### config.mk
export PLATFORM = asap7
export DESIGN_NAME = axi_wdata_streamer
export DESIGN_NICKNAME = d
export VERILOG_FILES = /design/src/rtl/axi_wdata_streamer.sv
export SDC_FILE = /design/constraint.sdc
export NUM_CORES = 1
export LEC_CHECK = 0
export BUFFER_PORTS_ARGS = -buffer_cell BUFx2_ASAP7_75t_R
export CORE_MARGIN = 1
export CORE_UTILIZATION = 45
export CORNER = TC
export CTS_BUF_LIST = BUFx2_ASAP7_75t_R BUFx4_ASAP7_75t_R BUFx8_ASAP7_75t_R
export DETAILED_ROUTE_END_ITERATION = 8
export HOLD_SLACK_MARGIN = 6.0
export PLACE_DENSITY = 0.7
export SYNTH_ARGS = -nofsm -noshare
export SYNTH_HDL_FRONTEND = slang
export SYNTH_SLANG_ARGS = --single-unit
### constraint.sdc
# times in ps, capacitances in fF
create_clock -name i_clk -period 920 [get_ports i_clk]
set_clock_uncertainty 15 [all_clocks]
set_input_delay 92 -clock i_clk [delete_from_list [all_inputs] [get_ports i_clk]]
set_output_delay 92 -clock i_clk [all_outputs]
set_load 0.5 [all_outputs]
### src/rtl/axi_wdata_streamer.sv
// AXI4 W-channel streamer: pops pre-aligned words from the writer FIFO and issues W beats with
// per-beat strobes and WLAST at burst boundaries (max-length and 4KB splits).
module axi_wdata_streamer #(
    parameter int unsigned ADDR_WIDTH    = 32,
    parameter int unsigned DATA_WIDTH    = 128,
    parameter int unsigned BTT_WIDTH     = 20,
    parameter int unsigned MAX_BURST_LEN = 16
) (
    input  logic                    i_clk,
    input  logic                    i_rst,
    input  logic                    i_start,
    input  logic [ADDR_WIDTH-1:0]   i_write_start_addr,
    input  logic [BTT_WIDTH-1:0]    i_btt,
    output logic                    o_busy,
    output logic                    o_done,
    output logic                    o_fifo_read,
    input  logic [DATA_WIDTH-1:0]   i_fifo_data,
    input  logic                    i_fifo_empty,
    output logic                    o_wvalid,
    input  logic                    i_wready,
    output logic [DATA_WIDTH-1:0]   o_wdata,
    output logic [DATA_WIDTH/8-1:0] o_wstrb,
    output logic                    o_wlast
);

    localparam int unsigned BYTES      = DATA_WIDTH / 8;
    localparam int unsigned OFF_BITS   = $clog2(BYTES);
    localparam int unsigned CW         = BTT_WIDTH + 1;
    localparam int unsigned PAGE_BEATS = 4096 / BYTES;

    localparam logic [1:0] IDLE = 2'd0;
    localparam logic [1:0] RUN  = 2'd1;
    localparam logic [1:0] DONE = 2'd2;

    localparam logic [BYTES-1:0] ONES = '1;

    logic [1:0]            state;
    logic [OFF_BITS-1:0]   off_q;
    logic [OFF_BITS-1:0]   end_off_q;
    logic [CW-1:0]         total_beats;
    logic [CW-1:0]         pops_left;
    logic [CW-1:0]         sends_left;
    logic [CW-1:0]         burst_rem;
    logic [ADDR_WIDTH-1:0] beat_addr;

    logic [CW-1:0]         start_sum;
    logic [CW-1:0]         start_beats;
    logic [12:0]           page_left;
    logic [CW-1:0]         new_len;
    logic [CW-1:0]         burst_len;
    logic                  w_hs;
    logic                  is_first;
    logic                  is_last;
    logic [BYTES-1:0]      first_mask;
    logic [BYTES-1:0]      last_mask;
    logic [BYTES-1:0]      beat_strb;

    assign start_sum   = CW'(i_write_start_addr[OFF_BITS-1:0]) + CW'(i_btt);
    assign start_beats = (start_sum + CW'(BYTES - 1)) >> OFF_BITS;

    assign w_hs        = o_wvalid & i_wready;
    assign o_fifo_read = (state == RUN) & ~i_fifo_empty & (pops_left != '0) &
                         (~o_wvalid | i_wready);
    assign o_busy      = (state != IDLE);
    assign o_done      = (state == DONE);

    // Beats left before the next 4KB page, counted from the current aligned beat address.
    assign page_left = 13'(PAGE_BEATS) - 13'(beat_addr[11:OFF_BITS]);

    always_comb begin
        new_len = CW'(MAX_BURST_LEN);
        if (pops_left < new_len) new_len = pops_left;
        if (CW'(page_left) < new_len) new_len = CW'(page_left);
    end

    // burst_rem == 0 means the beat about to pop opens a new burst.
    assign burst_len = (burst_rem == '0) ? new_len : burst_rem;

    assign is_first   = (pops_left == total_beats);
    assign is_last    = (pops_left == CW'(1));
    assign first_mask = ONES << off_q;
    assign last_mask  = (end_off_q == '0) ? ONES : ~(ONES << end_off_q);
    assign beat_strb  = (is_first ? first_mask : ONES) & (is_last ? last_mask : ONES);

    always_ff @(posedge i_clk) begin
        if (i_rst) begin
            state       <= IDLE;
            off_q       <= '0;
            end_off_q   <= '0;
            total_beats <= '0;
            pops_left   <= '0;
            sends_left  <= '0;
            burst_rem   <= '0;
            beat_addr   <= '0;
            o_wvalid    <= 1'b0;
            o_wdata     <= '0;
            o_wstrb     <= '0;
            o_wlast     <= 1'b0;
        end else begin
            case (state)
                IDLE: begin
                    if (i_start) begin
                        off_q       <= i_write_start_addr[OFF_BITS-1:0];
                        end_off_q   <= start_sum[OFF_BITS-1:0];
                        total_beats <= start_beats;
                        pops_left   <= start_beats;
                        sends_left  <= start_beats;
                        burst_rem   <= '0;
                        beat_addr   <= {i_write_start_addr[ADDR_WIDTH-1:OFF_BITS],
                                        {OFF_BITS{1'b0}}};
                        state       <= (i_btt == '0) ? DONE : RUN;
                    end
                end
                RUN: begin
                    if (w_hs && sends_left == CW'(1)) state <= DONE;
                end
                DONE:    state <= IDLE;
                default: state <= IDLE;
            endcase

            if (w_hs) sends_left <= sends_left - CW'(1);

            if (o_fifo_read) begin
                pops_left <= pops_left - CW'(1);
                beat_addr <= beat_addr + ADDR_WIDTH'(BYTES);
                burst_rem <= burst_len - CW'(1);
                o_wvalid  <= 1'b1;
                o_wdata   <= i_fifo_data;
                o_wstrb   <= beat_strb;
                o_wlast   <= (burst_len == CW'(1));
            end else if (w_hs) begin
                o_wvalid  <= 1'b0;
            end
        end
    end

endmodule
### asap7_excerpts/config.mk
# From asap7/config.mk (excerpt)
# The design's config.mk overrides what is set with ?=.
export DONT_USE_CELLS          = *x1p*_ASAP7* *xp*_ASAP7*
export DONT_USE_CELLS          += SDF* ICG*
export MIN_ROUTING_LAYER       ?= M2
export MIN_CLK_ROUTING_LAYER   ?= M4
export MAX_ROUTING_LAYER       ?= M7
### asap7_excerpts/tech.lef
# From asap7/lef/asap7_tech_1x_201209.lef (excerpt)
LAYER M1
  TYPE ROUTING ;
  DIRECTION VERTICAL ;
  PITCH 0.036 ;
  WIDTH 0.018 ;
END M1
LAYER M2
  TYPE ROUTING ;
  DIRECTION HORIZONTAL ;
  WIDTH 0.018 ;
  PITCH 0.045 0.036 ;
END M2
LAYER M3
  TYPE ROUTING ;
  DIRECTION VERTICAL ;
  PITCH 0.036 ;
  WIDTH 0.018 ;
END M3
LAYER M4
  TYPE ROUTING ;
  DIRECTION HORIZONTAL ;
  PITCH 0.048 ;
  WIDTH 0.024 ;
END M4
LAYER M5
  TYPE ROUTING ;
  DIRECTION VERTICAL ;
  PITCH 0.048 ;
  WIDTH 0.024 ;
END M5
LAYER M6
  TYPE ROUTING ;
  DIRECTION HORIZONTAL ;
  PITCH 0.064 ;
  WIDTH 0.032 ;
END M6
LAYER M7
  TYPE ROUTING ;
  DIRECTION VERTICAL ;
  PITCH 0.064 ;
  WIDTH 0.032 ;
  TYPE ROUTING ;
  DIRECTION VERTICAL ;
END M7
# From asap7/lef/asap7sc7p5t_28_R_1x_220121a.lef (excerpt)
SITE asap7sc7p5t
  CLASS CORE ;
  SIZE 0.054 BY 0.270 ;
END asap7sc7p5t
### asap7_excerpts/setRC.tcl
# From asap7/setRC.tcl (excerpt)
# kohm/um and fF/um, for estimates until the routed wires are extracted.
set_layer_rc -layer M2 -resistance 4.62311E-02 -capacitance 1.84542E-01
set_layer_rc -layer M3 -resistance 3.63251E-02 -capacitance 1.53955E-01
set_layer_rc -layer M4 -resistance 2.03083E-02 -capacitance 1.89434E-01
set_layer_rc -layer M5 -resistance 1.93005E-02 -capacitance 1.71593E-01
set_layer_rc -layer M6 -resistance 1.18619E-02 -capacitance 1.76146E-01
set_layer_rc -layer M7 -resistance 1.25311E-02 -capacitance 1.47030E-01
set_wire_rc -signal -resistance 3.23151E-02 -capacitance 1.73323E-01
set_wire_rc -clock -resistance 5.13971E-02 -capacitance 1.44549E-01
### asap7_excerpts/cells.lib
/* Parts of the Liberty data used for synthesis and timing (excerpt, values as in the source).
   Cells: for some kinds of gate, the type with the most instances after synthesis of run 1. It also
   covers part of the worst setup path after layout of run 1. Delay tables are given for some arcs
   of that path. Further tables are examples, with their first few index points only. Units and
   nominal conditions, the same in each file, are given once. Everything else is left out. */
/* asap7/lib/NLDM/asap7sc7p5t_INVBUF_RVT_TT_nldm_220122.lib.gz */
library (asap7sc7p5t_INVBUF_RVT_TT_nldm_211120) {
  delay_model : table_lookup;
  capacitive_load_unit (1,ff);
  leakage_power_unit : "1pW";
  time_unit : "1ps";
  voltage_unit : "1V";
  input_threshold_pct_fall : 50;
  input_threshold_pct_rise : 50;
  nom_temperature : 25;
  nom_voltage : 0.7;
  output_threshold_pct_fall : 50;
  output_threshold_pct_rise : 50;
  slew_lower_threshold_pct_fall : 10;
  slew_lower_threshold_pct_rise : 10;
  slew_upper_threshold_pct_fall : 90;
  slew_upper_threshold_pct_rise : 90;
  operating_conditions (PVT_0P7V_25C) {
    process : 1;
    temperature : 25;
    voltage : 0.7;
  }
  cell (BUFx2_ASAP7_75t_R) {
    area : 0.0729;
    leakage_power () {
      value : 136.426;
    }
    pin (Y) {
      direction : output;
      function : "A";
    }
    pin (A) {
      direction : input;
      capacitance : 0.534279;
    }
  }
  cell (INVx1_ASAP7_75t_R) {
    area : 0.04374;
    leakage_power () {
      value : 51.1588;
    }
    pin (Y) {
      direction : output;
      function : "!A";
    }
    pin (A) {
      direction : input;
      capacitance : 0.619928;
    }
  }
}
/* asap7/lib/NLDM/asap7sc7p5t_OA_RVT_TT_nldm_211120.lib.gz */
library (asap7sc7p5t_OA_RVT_TT_nldm_211120) {
  power_lut_template (power_template_7x7_x1) {
    variable_1 : input_transition_time;
    variable_2 : total_output_net_capacitance;
  }
  cell (OA211x2_ASAP7_75t_R) {
    area : 0.11664;
    leakage_power () {
      value : 158.446;
    }
    pin (Y) {
      direction : output;
      function : "(A1 * B * C) + (A2 * B * C)";
      internal_power () {
        related_pin : "C";
        when : "(!A1 * A2 * B)";
        rise_power (power_template_7x7_x1) {
          index_1 ("5, 10, 20");
          index_2 ("1.44, 2.88");
          values ( \
            "0.182451, 0.188444", \
            "0.18054, 0.186668", \
            "0.179179, 0.184837" \
          );
        }
      }
    }
    pin (A1) {
      direction : input;
      capacitance : 0.488092;
    }
    pin (A2) {
      direction : input;
      capacitance : 0.516908;
    }
    pin (B) {
      direction : input;
      capacitance : 0.393812;
    }
    pin (C) {
      direction : input;
      capacitance : 0.404454;
    }
  }
}
/* asap7/lib/NLDM/asap7sc7p5t_SEQ_RVT_TT_nldm_220123.lib */
library (asap7sc7p5t_SEQ_RVT_TT_nldm_220123) {
  lu_table_template (delay_template_7x7) {
    variable_1 : input_net_transition;
    variable_2 : total_output_net_capacitance;
  }
  power_lut_template (passive_power_template_7x1) {
    variable_1 : input_transition_time;
  }
  cell (DFFHQNx1_ASAP7_75t_R) {
    area : 0.2916;
    leakage_power () {
      value : 229.737;
    }
    pin (QN) {
      direction : output;
      function : "IQN";
      timing () {
        related_pin : "CLK";
        timing_sense : non_unate;
        timing_type : rising_edge;
        cell_rise (delay_template_7x7) {
          index_1 ("5, 10, 20, 40, 80, 160, 320");
          index_2 ("0.72, 1.44, 2.88, 5.76, 11.52, 23.04, 46.08");
          values ( \
            "46.8856, 51.7585, 59.6949, 73.0025, 96.6372, 142.289, 233.065", \
            "48.6113, 53.4897, 61.4278, 74.7336, 98.3684, 144.016, 234.801", \
            "51.8696, 56.7494, 64.6866, 77.9935, 101.628, 147.28, 238.056", \
            "57.2704, 62.1524, 70.0953, 83.3979, 107.046, 152.682, 243.462", \
            "64.7174, 69.5804, 77.5282, 90.8352, 114.478, 160.117, 250.894", \
            "74.8327, 79.7006, 87.6505, 100.964, 124.6, 170.263, 261.046", \
            "88.0252, 92.9301, 100.866, 114.184, 137.832, 183.475, 274.383" \
          );
        }
      }
    }
    pin (CLK) {
      direction : input;
      capacitance : 0.474736;
      internal_power () {
        when : "(!D * !QN)";
        fall_power (passive_power_template_7x1) {
          index_1 ("5, 10, 20");
          values ( \
            "0.573837, 0.570405, 0.564506" \
          );
        }
      }
    }
    pin (D) {
      direction : input;
      capacitance : 0.558822;
    }
    ff (IQN,IQNN) {
      clocked_on : "CLK";
      next_state : "!D";
    }
  }
}
/* asap7/lib/NLDM/asap7sc7p5t_SIMPLE_RVT_TT_nldm_211120.lib.gz */
library (asap7sc7p5t_SIMPLE_RVT_TT_nldm_211120) {
  lu_table_template (delay_template_7x7_x1) {
    variable_1 : input_net_transition;
    variable_2 : total_output_net_capacitance;
  }
  cell (AND4x1_ASAP7_75t_R) {
    area : 0.10206;
    pin (Y) {
      direction : output;
      function : "(A * B * C * D)";
      timing () {
        related_pin : "D";
        timing_sense : positive_unate;
        timing_type : combinational;
        cell_rise (delay_template_7x7_x1) {
          index_1 ("5, 10, 20, 40, 80, 160, 320");
          index_2 ("0.72, 1.44, 2.88, 5.76, 11.52, 23.04, 46.08");
          values ( \
            "29.5886, 33.749, 40.7354, 53.0173, 76.1411, 121.677, 212.504", \
            "30.4969, 34.6569, 41.6379, 53.9234, 77.0467, 122.586, 213.414", \
            "32.0554, 36.2086, 43.1849, 55.4628, 78.6047, 124.145, 214.974", \
            "34.6562, 38.8643, 45.865, 58.1706, 81.3226, 126.866, 217.701", \
            "38.5655, 42.8539, 50.0161, 62.5208, 85.8363, 131.424, 222.226", \
            "44.3207, 48.7929, 56.1568, 68.806, 92.2608, 138.17, 229.015", \
            "52.2976, 57.1565, 64.9363, 77.9742, 101.703, 147.589, 238.849" \
          );
        }
      }
    }
    pin (A) {
      direction : input;
      capacitance : 0.59462;
    }
    pin (B) {
      direction : input;
      capacitance : 0.552521;
    }
    pin (C) {
      direction : input;
      capacitance : 0.549304;
    }
    pin (D) {
      direction : input;
      capacitance : 0.567779;
    }
  }
  cell (OR2x2_ASAP7_75t_R) {
    area : 0.08748;
    leakage_power () {
      value : 150.186;
    }
    pin (Y) {
      direction : output;
      function : "(A) + (B)";
    }
    pin (A) {
      direction : input;
      capacitance : 0.506717;
    }
    pin (B) {
      direction : input;
      capacitance : 0.520764;
    }
  }
}
Use of the excerpt's cells after synthesis of run 1
Cells by type
  DFFHQNx1: count 244, area 71.150 um^2
  INVx1: count 206, area 9.010 um^2
  OA211x2: count 165, area 19.246 um^2
  OR2x2: count 144, area 12.597 um^2
  BUFx2: count 84, area 6.124 um^2
  AND4x1: count 25, area 2.552 um^2
  other types (45): count 567, area 61.032 um^2
  total: count 1435, area 181.711 um^2

Cell delays on the worst setup path of the routed design of run 1
With extracted wires. A load is pins plus wire; the timer also models wire resistance, so a delay can differ from the table's value at that load.
Launch
  path kind: reg2out
  launch clock arrival: 106.2 ps
Arcs
  DFFHQNx1: pins CLK->QN, transitions rise->rise, input wire delay 0.0 ps, input slew 15.9 ps, fanout 9, output load 8.34 fF, cell delay 86.7 ps
  AND3x2: pins C->Y, transitions rise->rise, input wire delay 0.6 ps, input slew 85.8 ps, fanout 6, output load 4.30 fF, cell delay 47.7 ps
  AND4x1: pins D->Y, transitions rise->rise, input wire delay 0.6 ps, input slew 28.9 ps, fanout 4, output load 2.82 fF, cell delay 43.9 ps
  AND2x2: pins B->Y, transitions rise->rise, input wire delay 0.4 ps, input slew 34.6 ps, fanout 2, output load 1.42 fF, cell delay 27.7 ps
  AND3x2: pins C->Y, transitions rise->rise, input wire delay 0.1 ps, input slew 12.5 ps, fanout 4, output load 3.26 fF, cell delay 35.0 ps
  AO21x2: pins A2->Y, transitions rise->rise, input wire delay 0.2 ps, input slew 23.4 ps, fanout 2, output load 3.66 fF, cell delay 31.1 ps
  INVx4: pins A->Y, transitions rise->fall, input wire delay 0.3 ps, input slew 22.1 ps, fanout 114, output load 82.51 fF, cell delay 59.3 ps
  BUFx2: pins A->Y, transitions fall->fall, input wire delay 3.3 ps, input slew 167.0 ps, fanout 1, output load 0.89 fF, cell delay 50.7 ps
End of the path
  arrival: 494.0 ps
  required time: 813.0 ps
  path slack: 319.0 ps

==> impl_results.md, run 1 <==
- Synth Register Bits: 244
- Clock Sink Count: 244
- Net count, final: 2,011
- Setup tns final: 0 ps
- Worst slew pin tran: 449 ps
- GRT Total Usage: 0.102
- Hold WC Path Type: primary input to register
- Non-filler instance count after layout: 1,996
- Chip Width: 22.1 um
- Top FF cell, synth: DFFHQNx1
- Status: finished with violations
- RSZ-0062 raised after global routing: false
- Pwr dens: 4100 nW/um^2
- Post-synth top area cell: DFFHQNx1
- Top cell type's share of synthesized area: 0.392
- Worst vdd ir: 0.00157 V
- Tcrit/Tclk final: 0.653
- Post-DP Area: 201 um^2
- Post-route antenna net violation count: 0
- R2R setup slack: 337 ps
- Fraction of registers with async set/reset: 0
- Total placed cells including tap cells: 1,801
- Rows: 74
- Drt drc: 0
- Routed WL: 4.30 mm
- Failing checks: max-slew violations
- CP startpoint kind: register
- First-pass GRT wire length: 6.65 mm
- Drt first pass iters: 3
- Crit path kind: register to primary output
- # hold bufs at CTS: 131
- Largest net degree at the start of global routing: 160
- Fin area: 219 um^2
- Port-buffer cells: 313
- Total gr overflow: 0
- Post-detail-place hpwl: 2.92 mm
- Vert. Die Dim: 22.1 um
- Min cycle time layout: 601 ps
- I/O pins: 334
- Root Buffer: BUFx4
- Die area: 488 um^2
- Via count: 14.2k
- Synth-to-Final Area Change: 20.7%
- Mapped Area: 182 um^2
- Routed length per instance: 2.16 um
- Fin. Hold Viols: 0
- Starting density of the core: 0.454
- CP Data Required Time: 813 ps
- Clock slew at reported path FFs: 16 ps
- Synthesized instance count: 1,435
- Routed wl M4: 519 um
- Max Cap Viol: 0
- Wire length on M3: 1.97 mm
- Critical path arrival: 494 ps
- Fmax: 1.66 GHz
- Max_slew headroom: -0.402
- TritonCTS clock tree: done
- Critical path fanouts, max: 114
- Clk buf depth: 3
- H-tree levels: 1
- Vias in the first global route: 13.0k
- Area contributors post-synth: DFFHQNx1, OA211x2, OR2x2, INVx1, OA21x2
- Diodes inserted: 0
- Skew-Pair Late Insertion Delay: 107 ps
- Setup Fix Bufs, Post-CTS: 0
- Post_cts resized: 0
- Highest routed layer: M5
- Core Region: 400 um^2
- Seq/Total Area, Yosys: 0.392
- Synth cell count leaders: DFFHQNx1, INVx1, OA211x2
- GP Congestion: 0.549
- Leakage power: 206 nW
- Final max-slew violation count: 118
- Distinct cells, synth: 51
- CTS buffer count: 31
- Share of cells above drive strength 1: 0.552
- M2 WL: 1.64 mm
- Starting DRT DRC Count: 418
- Post-Syn Nets: 1,622
- Syn_area_per_cell: 0.127 um^2
- Synthesis warning total: 1
- Endpoints failing setup: 0
- Post-DR vias/cell: 7.13
- Top-count cell post-synth: DFFHQNx1
- Critical Path End Type: primary output
## per-layer routing
| metal | vias up | GRT usage |
|---|---|---|
| M1 | 5643 | - |
| M2 | 7557 | 0.242 |
| M3 | 827 | 0.201 |
| M4 | 195 | 0.0336 |
| M5 | 0 | 0.0213 |
| M6 | 0 | 0 |
| M7 | - | 0 |
## cell usage in the layout (no fill, tap or decap), types with 3 or more instances in the layout
cell / count
NAND2x1: 57
AO32x1: 9
INVx1: 205
AND5x1: 13
BUFx2: 461
AO211x2: 3
OAI21x1: 11
AND4x2: 4
XNOR2x2: 20
OR4x1: 11
NOR2x1: 57
OR2x2: 144
BUFx3: 5
AOI211x1: 13
OR5x1: 4
AND3x2: 4
XOR2x2: 22
AOI21x1: 22
DFFHQNx1: 244
OA21x2: 76
AND3x1: 54
MAJx2: 4
OA211x2: 165
BUFx4: 3
NOR3x1: 3
OAI22x1: 3
AND2x2: 49
AO21x1: 36
AND4x1: 25
BUFx8: 36
INVx2: 5
OR3x1: 42
AO221x1: 9
AO22x1: 4
## power breakdown
part	total (mW)	switching [mW]	leakage, nW	internal, mW
clock network	0.269	0.118	10.3	0.151
registers	0.379	0.0209	54.3	0.358
logic	0.252	0.115	142	0.137
total	0.899	0.254	206	0.646
## cell type report
| cell class | count | area, um^2 |
|---|---|---|
| inverters | 207 | 9.14 |
| clock buffers | 49 | 7.33 |
| well taps | 148 | 4.32 |
| clock inverters | 8 | 0.598 |
| flip-flops and latches | 244 | 71.2 |
| fillers | 1992 | 181 |
| repair buffers | 457 | 33.5 |
| multi-input cells | 883 | 93.2 |
## kinds of logic (layout without fill, tap and decap cells)
| family | count (synthesis) | count (layout) | share of synthesized area |
|---|---|---|---|
| and+or+nand+nor | 471 | 471 | 0.237 |
| AOI/OAI and AO/OA | 363 | 363 | 0.234 |
| buffers and inverters | 308 | 721 | 0.0953 |
| DFF | 244 | 244 | 0.392 |
| xor gates and xnor gates | 42 | 42 | 0.0371 |
| adders and majority gates | 7 | 7 | 0.00594 |
## flip-flops by register name (all words and copies together) (netlist names), 2 cells and up
| name | count |
|---|---|
| pops_left | 21 |
| sends_left | 21 |
| beat_addr | 8 |
| total_beats | 17 |
| end_off_q | 4 |
| burst_rem | 21 |
| o_wstrb | 16 |
| o_wdata | 128 |
| state | 2 |
| off_q | 4 |
## stage by stage
stage,hold WS [ps],utilization,setup WS [ps],power [mW]
floorplan,41.9,-,380,0.590
CTS,6.62,0.546,308,0.901
finish,14.3,0.548,319,0.899
detailed placement,44.3,0.503,323,0.628
global placement,44.8,0.503,327,0.627
global route,6.55,0.548,294,0.927
## final timing paths
check | end | from | depth (start not counted)
min | beat_addr[10] | i_write_start_addr[10] | 3
min reg2reg | o_wstrb[15] | o_wstrb[15] | 1
max reg2reg | burst_rem[4] | beat_addr[4] | 9
max | o_fifo_read | pops_left[2] | 7
## worst max-delay path, cell delays in order, from the launching register on
cell and delay [ps]:
DFFHQNx1 87, AND3x2 48, AND4x1 44, AND2x2 28, AND3x2 35, AO21x2 31
INVx4 59, BUFx2 51
No activity file was read; power rests on OpenSTA's default activity.
==> inputs of run 2 (changes only) <==
Settings changed: ABC_AREA set to 1, PLACE_DENSITY 0.7 to 0.69.
Clock period 920 ps to 620 ps, I/O delays scaled along.
==> impl_results.md, run 2 <==
- Total gr overflow: 0 (unchanged)
- Skew-Pair Late Insertion Delay: 105 ps (was 107 ps)
- Most common cell after layout, fill and taps aside: BUFx2 (unchanged)
- Starting density of the core: 0.458 (was 0.454)
- Critical path arrival: 477 ps (was 494 ps)
- Largest net degree at the start of global routing: 164 (was 160)
- GP Congestion: 0.561 (was 0.549)
- Top-count cell post-synth: OA21x2 (was DFFHQNx1)
- Post-detail-place hpwl: 3.40 mm (was 2.92 mm)
- # hold bufs at CTS: 307 (was 131)
- Drt drc: 0 (unchanged)
- Post-route antenna net violation count: 0 (unchanged)
- Hold WC Path Type: primary input to register (unchanged)
- Area contributors post-synth: DFFHQNx1, OA21x2, INVx1, NOR2x1, AOI21x1 (was DFFHQNx1, OA211x2, OR2x2, INVx1, OA21x2)
- CP dominant cell by count: AND2x2 (was AND3x2)
- Top reg by flops: o_wdata (unchanged)
- Seq/Total Area, Yosys: 0.365 (was 0.392)
- Distinct cells, synth: 40 (was 51)
- R2R setup slack: 88 ps (was 337 ps)
- CP max stage cell: DFFHQNx1 (unchanged)
- Most frequent cells in the layout: BUFx2, OA21x2, INVx1 (was BUFx2, DFFHQNx1, INVx1)
- Clock Sink Count: 244 (unchanged)
- Max_slew headroom: 0.181 (was -0.402)
- Worst vdd ir: 0.00230 V (was 0.00157 V)
- Diodes inserted: 0 (unchanged)
- CTS buffer count: 30 (was 31)
- RSZ-0062 raised after global routing: false (unchanged)
- Rows: 76 (was 74)
- Post-synth top area cell: DFFHQNx1 (unchanged)
- Setup tns final: 0 ps (unchanged)
- CP Data Required Time: 543 ps (was 813 ps)
- Vias in the first global route: 15.0k (was 13.0k)
- Tcrit/Tclk final: 0.893
- Critical path fanouts, max: 29 (was 114)
- Non-filler instance count after layout: 2,334 (was 1,996)
- Net count, final: 2,347 (was 2,011)
- Synth Register Bits: 244 (unchanged)
- Endpoints failing setup: 0 (unchanged)
- First-pass GRT wire length: 7.73 mm (was 6.65 mm)
- Fraction of registers with async set/reset: 0 (unchanged)
- Clk buf depth: 3 (unchanged)
- GRT Total Usage: 0.111 (was 0.102)
- H-tree levels: 1 (unchanged)
- Leakage power: 230 nW (was 206 nW)
- CP startpoint kind: register (unchanged)
- Die area: 520 um^2 (was 488 um^2)
- Pwr dens: 5610 nW/um^2 (was 4100 nW/um^2)
- Total placed cells including tap cells: 1,970 (was 1,801)
- Max stage delay on crit path: 89 ps (was 87 ps)
- Worst slew pin tran: 262 ps (was 449 ps)
- Max reg flops: 128 (unchanged)
- Critical Path End Type: primary output (unchanged)
- Synth-to-Final Area Change: 27.1% (was 20.7%)
- TritonCTS clock tree: done (unchanged)
- Synthesized instance count: 1,582 (was 1,435)
- Root Buffer: BUFx4 (unchanged)
- Synth cell count leaders: OA21x2, INVx1, DFFHQNx1 (was DFFHQNx1, INVx1, OA211x2)
- Syn_area_per_cell: 0.123 um^2 (was 0.127 um^2)
- Via count: 16.3k (was 14.2k)
- Core Region: 426 um^2 (was 400 um^2)
- Routed WL: 4.96 mm (was 4.30 mm)
- Post-DR vias/cell: 6.97 (was 7.13)
- Synthesis warning total: 1 (unchanged)
- Share of cells above drive strength 1: 0.530 (was 0.552)
- Clock slew at reported path FFs: 16 ps (about the same)
- Fin. Hold Viols: 0 (unchanged)
- Status: finished clean (was finished with violations)
- Post-Syn Nets: 1,769 (was 1,622)
- Starting DRT DRC Count: 283 (was 418)
- Final max-slew violation count: 0 (was 118)
- Max Cap Viol: 0 (unchanged)
- Top FF cell, synth: DFFHQNx1 (unchanged)
- Crit path kind: register to primary output (unchanged)
- Min cycle time layout: 554 ps
- Routed length per instance: 2.13 um (was 2.16 um)
- Drt first pass iters: 5 (was 3)
- Chip Width: 22.8 um (was 22.1 um)
- Fmax: 1.81 GHz
- Vert. Die Dim: 22.8 um (was 22.1 um)
- Top cell type's share of synthesized area: 0.365 (was 0.392)
- Chain of cells forming the critical path: AND2x2, NAND2x1, OR4x1, NOR2x1, AND2x2, AO21x2, INVx4, BUFx6f, BUFx2 (was AND3x2, AND4x1, AND2x2, AND3x2, AO21x2, INVx4, BUFx2)
- Port-buffer cells: 313 (unchanged)
- Mapped Area: 195 um^2 (was 182 um^2)
- Post_cts resized: 0 (unchanged)
- Setup Fix Bufs, Post-CTS: 0 (unchanged)
- I/O pins: 334 (unchanged)
[run 2: changes by cell type after synthesis, moves of 40 or more]
cell     change
OR2x2      -131
AOI21x1     +45
OA21x2     +230
OA211x2    -152
NOR2x1      +40
INVx1       +56
[run 2: power by group]
group          switching [mW]  total, mW  internal, mW
logic                   0.223      0.439         0.216
clock network           0.169      0.391         0.221
registers              0.0299      0.561         0.531
total                   0.422       1.39         0.968
[run 2: cell families (layout without fill, tap and decap cells)]
group / after synthesis / in the layout / share of synthesized area
AO/OA/AOI/OAI: 524 / 524 / 0.288
AND/OR/NAND/NOR: 412 / 412 / 0.211
buffers and inverters: 352 / 952 / 0.0943
flip-flops: 244 / 244 / 0.365
XOR/XNOR: 48 / 48 / 0.0396
adder cells (fa/ha/maj): 2 / 2 / 0.00209
[run 2: worst paths after layout]
kind / depth (start not counted) / startpoint / to
worst max register to register: 15 / pops_left[4] / burst_rem[15]
worst min register to register: 1 / burst_rem[20] / burst_rem[20]
worst min-delay path: 5 / i_btt[0] / end_off_q[0]
worst max-delay path: 9 / pops_left[3] / o_fifo_read
[run 2: routing by layer]
| metal | GRT usage | vias to the layer above | wire length, um |
|---|---|---|---|
| M1 | - | 6360 | - |
| M2 | 0.265 | 8681 | 1900 |
| M3 | 0.222 | 1045 | 2330 |
| M4 | 0.0269 | 177 | 569 |
| M5 | 0.0249 | 0 | 161 |
| M6 | 0 | 0 | 0 |
| M7 | 0 | - | 0 |
[run 2: critical path: cells and delay by family (launching register included)]
kind	cells	cell delay, ps
compound gates	1	29
simple gates	5	151
buf+inv	3	87
flops	1	89
[run 2: per-stage QoR]
stage / hold slack [ps] / instance area (um^2) / power (mW) / worst slack, ps / util
after floorplan: 40.2 / 195 / 0.900 / 85.6 / -
after global placement: 44.2 / 217 / 0.972 / 38.9 / 0.509
after detailed placement: 45.0 / 217 / 0.974 / 30.5 / 0.509
after CTS: 6.75 / 247 / 1.39 / 68.5 / 0.580
after global routing: 7.52 / 248 / 1.43 / 48.6 / 0.582
final: 15.2 / 248 / 1.39 / 66.2 / 0.582
[run 2: layout make-up]
cell class              count  area, um^2
clock buffers              49        7.33
clock inverters             5       0.335
fillers                  2117         178
inverters                 263        11.6
multi-input cells         986         105
flip-flops and latches    244        71.2
well taps                 152        4.43
repair buffers            635        47.5
==> inputs of run 3 (changes only) <==
Settings changed: BUFFER_PORTS_ARGS -buffer_cell BUFx2_ASAP7_75t_R to unset, DONT_BUFFER_PORTS set to 1, PLACE_DENSITY 0.69 to unset.
==> impl_results.md, run 3 (same netlist as run 2, synthesis figures left out) <==
- Worst slew pin tran: 283 ps (was 262 ps)
- Routed WL: 4.94 mm (was 4.96 mm)
- Clock slew at reported path FFs: 16 ps (about the same)
- H-tree levels: 1 (unchanged)
- Drt first pass iters: 4 (was 5)
- I/O pins: 334 (unchanged)
- Area occupied by multi-input gates: 105 um^2 (unchanged)
- Setup Fix Bufs, Post-CTS: 0 (unchanged)
- Synth-to-Final Area Change: 21.2% (was 27.1%)
- Post-DP Area: 194 um^2 (was 217 um^2)
- Root Buffer: BUFx4 (unchanged)
- Post-route antenna net violation count: 0 (unchanged)
- Critical path arrival: 628 ps (was 477 ps)
- Tcrit/Tclk final: 0.896 (was 0.893)
- Die area: 520 um^2 (unchanged)
- Max_slew headroom: 0.114 (was 0.181)
- CP Data Required Time: 693 ps (was 543 ps)
- Fmax: 1.80 GHz (was 1.81 GHz)
- Hold WC Path Type: primary input to register (unchanged)
- Post-DR vias/cell: 7.07 (was 6.97)
- Top reg by flops: o_wdata (unchanged)
- Fin area: 236 um^2 (was 248 um^2)
- Crit path kind: register to register (was register to primary output)
- Routed length per instance: 2.25 um (was 2.13 um)
- TritonCTS clock tree: done (unchanged)
- Vert. Die Dim: 22.8 um (unchanged)
- Tot Pwr: 1.35 mW (was 1.39 mW)
- Net count, final: 2,213 (was 2,347)
- Endpoints failing setup: 0 (unchanged)
- CTS buffer count: 31 (was 30)
- GRT Total Usage: 0.106 (was 0.111)
- First-pass GRT wire length: 7.30 mm (was 7.73 mm)
- # hold bufs at CTS: 342 (was 307)
- Max Cap Viol: 0 (unchanged)
- Via count: 15.5k (was 16.3k)
- Int Power: 928 uW (was 968 uW)
- Fillers: 2,013 (was 2,117)
- Leakage power: 217 nW (was 230 nW)
- Starting DRT DRC Count: 235 (was 283)
- Max reg flops: 128 (unchanged)
- Clock Sink Count: 244 (unchanged)
- Status: finished clean (unchanged)
- Post-detail-place hpwl: 3.12 mm (was 3.40 mm)
- RSZ-0062 raised after global routing: false (unchanged)
- Combinational power share: 0.317 (was 0.315)
- Pwr dens: 5700 nW/um^2 (was 5610 nW/um^2)
- Total gr overflow: 0 (unchanged)
- Fin. Hold Viols: 0 (unchanged)
- Final core occ: 0.555 (was 0.582)
- CP startpoint kind: register (unchanged)
- Starting density of the core: 0.458 (unchanged)
- Worst vdd ir: 0.00281 V (was 0.00230 V)
- Critical path fanouts, max: 163 (was 29)
- Skew-Pair Late Insertion Delay: 107 ps (was 105 ps)
- Hold WS: 12.2 ps (was 15.2 ps)
- Critical Path End Type: register (was primary output)
- Most frequent cells in the layout: BUFx2, OA21x2, INVx1 (unchanged)
- Sequential power share: 0.418 (was 0.404)
- Min cycle time layout: 555 ps (was 554 ps)
- Max stage delay on crit path: 88 ps (was 89 ps)
- Share of cells above drive strength 1: 0.497 (was 0.530)
- Sw Ratio: 0.310 (was 0.304)
- Chain of cells forming the critical path: AND2x2, NAND2x1, OR4x1, NOR2x1, AND2x2, AO21x2, BUFx10, OA21x2, BUFx2, OA21x2, BUFx2 (was AND2x2, NAND2x1, OR4x1, NOR2x1, AND2x2, AO21x2, INVx4, BUFx6f, BUFx2)
- Core Region: 426 um^2 (unchanged)
- Register area: 71.2 um^2 (unchanged)
- Diodes inserted: 0 (unchanged)
- CP max stage cell: DFFHQNx1 (unchanged)
- Chip Width: 22.8 um (unchanged)
- Drt drc: 0 (unchanged)
- GP Congestion: 0.555 (was 0.561)
- Psw: 418 uW (was 422 uW)
- Clk buf depth: 3 (unchanged)
- Clock power frac: 0.265 (was 0.281)
- Final max-slew violation count: 0 (unchanged)
- Setup tns final: 0 ps (unchanged)
- Largest net degree at the start of global routing: 164 (unchanged)
- Port-buffer cells: 0 (was 313)
- Vias in the first global route: 13.7k (was 15.0k)
- Rows: 76 (unchanged)
- Most common cell after layout, fill and taps aside: BUFx2 (unchanged)
[run 3: cell count changes in the layout (fill, tap and decap cells not counted), sizes merged]
cell	change
INV	+3
BUF	-145
[run 3: area by class of cell]
| class | count | share of cell area |
|---|---|---|
| Tap cell | 152 | 0.0188 |
| Timing Repair Buffer | 500 | 0.157 |
| Clock buffer | 39 | 0.0258 |
| Multi-Input combinational cell | 986 | 0.446 |
| Clock inverter | 8 | 0.00228 |
| Sequential cell | 244 | 0.301 |
| Inverter | 263 | 0.0491 |
[run 3: worst max-delay path: cells and delay by family, from the launching register on]
family / cells / cell delay [ps]
buffers and inverters: 3 / 83
DFF: 1 / 88
and+or+nand+nor: 5 / 155
AOI/OAI and AO/OA: 3 / 107
[run 3: worst paths after layout]
| kind | startpoint | endpoint | slack (ps) | cells after the start |
|---|---|---|---|---|
| worst max-delay path | pops_left[3] | o_wdata[118] | 65 | 11 |
| worst min-delay path | i_rst | pops_left[2] | 12 | 3 |
| worst max register to register | pops_left[3] | o_wdata[118] | 65 | 11 |
| worst min register to register | burst_rem[20] | burst_rem[20] | 44 | 1 |
[run 3: power by group through the flow]
stage / Sequential [mW] / Clock (mW) / Combinational [mW]
6_report: 0.562 / 0.357 / 0.427
3_3_place_gp: 0.576 / 0 / 0.347
4_1_cts: 0.561 / 0.361 / 0.403
3_5_place_dp: 0.576 / 0 / 0.349
2_1_floorplan: 0.567 / 0 / 0.332
5_1_grt: 0.564 / 0.379 / 0.447
[run 3: metal layers]
layer	vias up	global-route usage	wire length [um]
M1	6086	-	-
M2	8197	0.249	1860
M3	1038	0.203	2280
M4	187	0.0371	614
M5	0	0.0279	190
M6	0	0	0
M7	-	0	0
[run 3: stage by stage]
stage,worst slack (ps),instances
finish,64.6,2192
global route,57.0,2192
CTS,85.0,2044
detailed placement,31.6,1655
global placement,38.1,1655
floorplan,85.6,1582
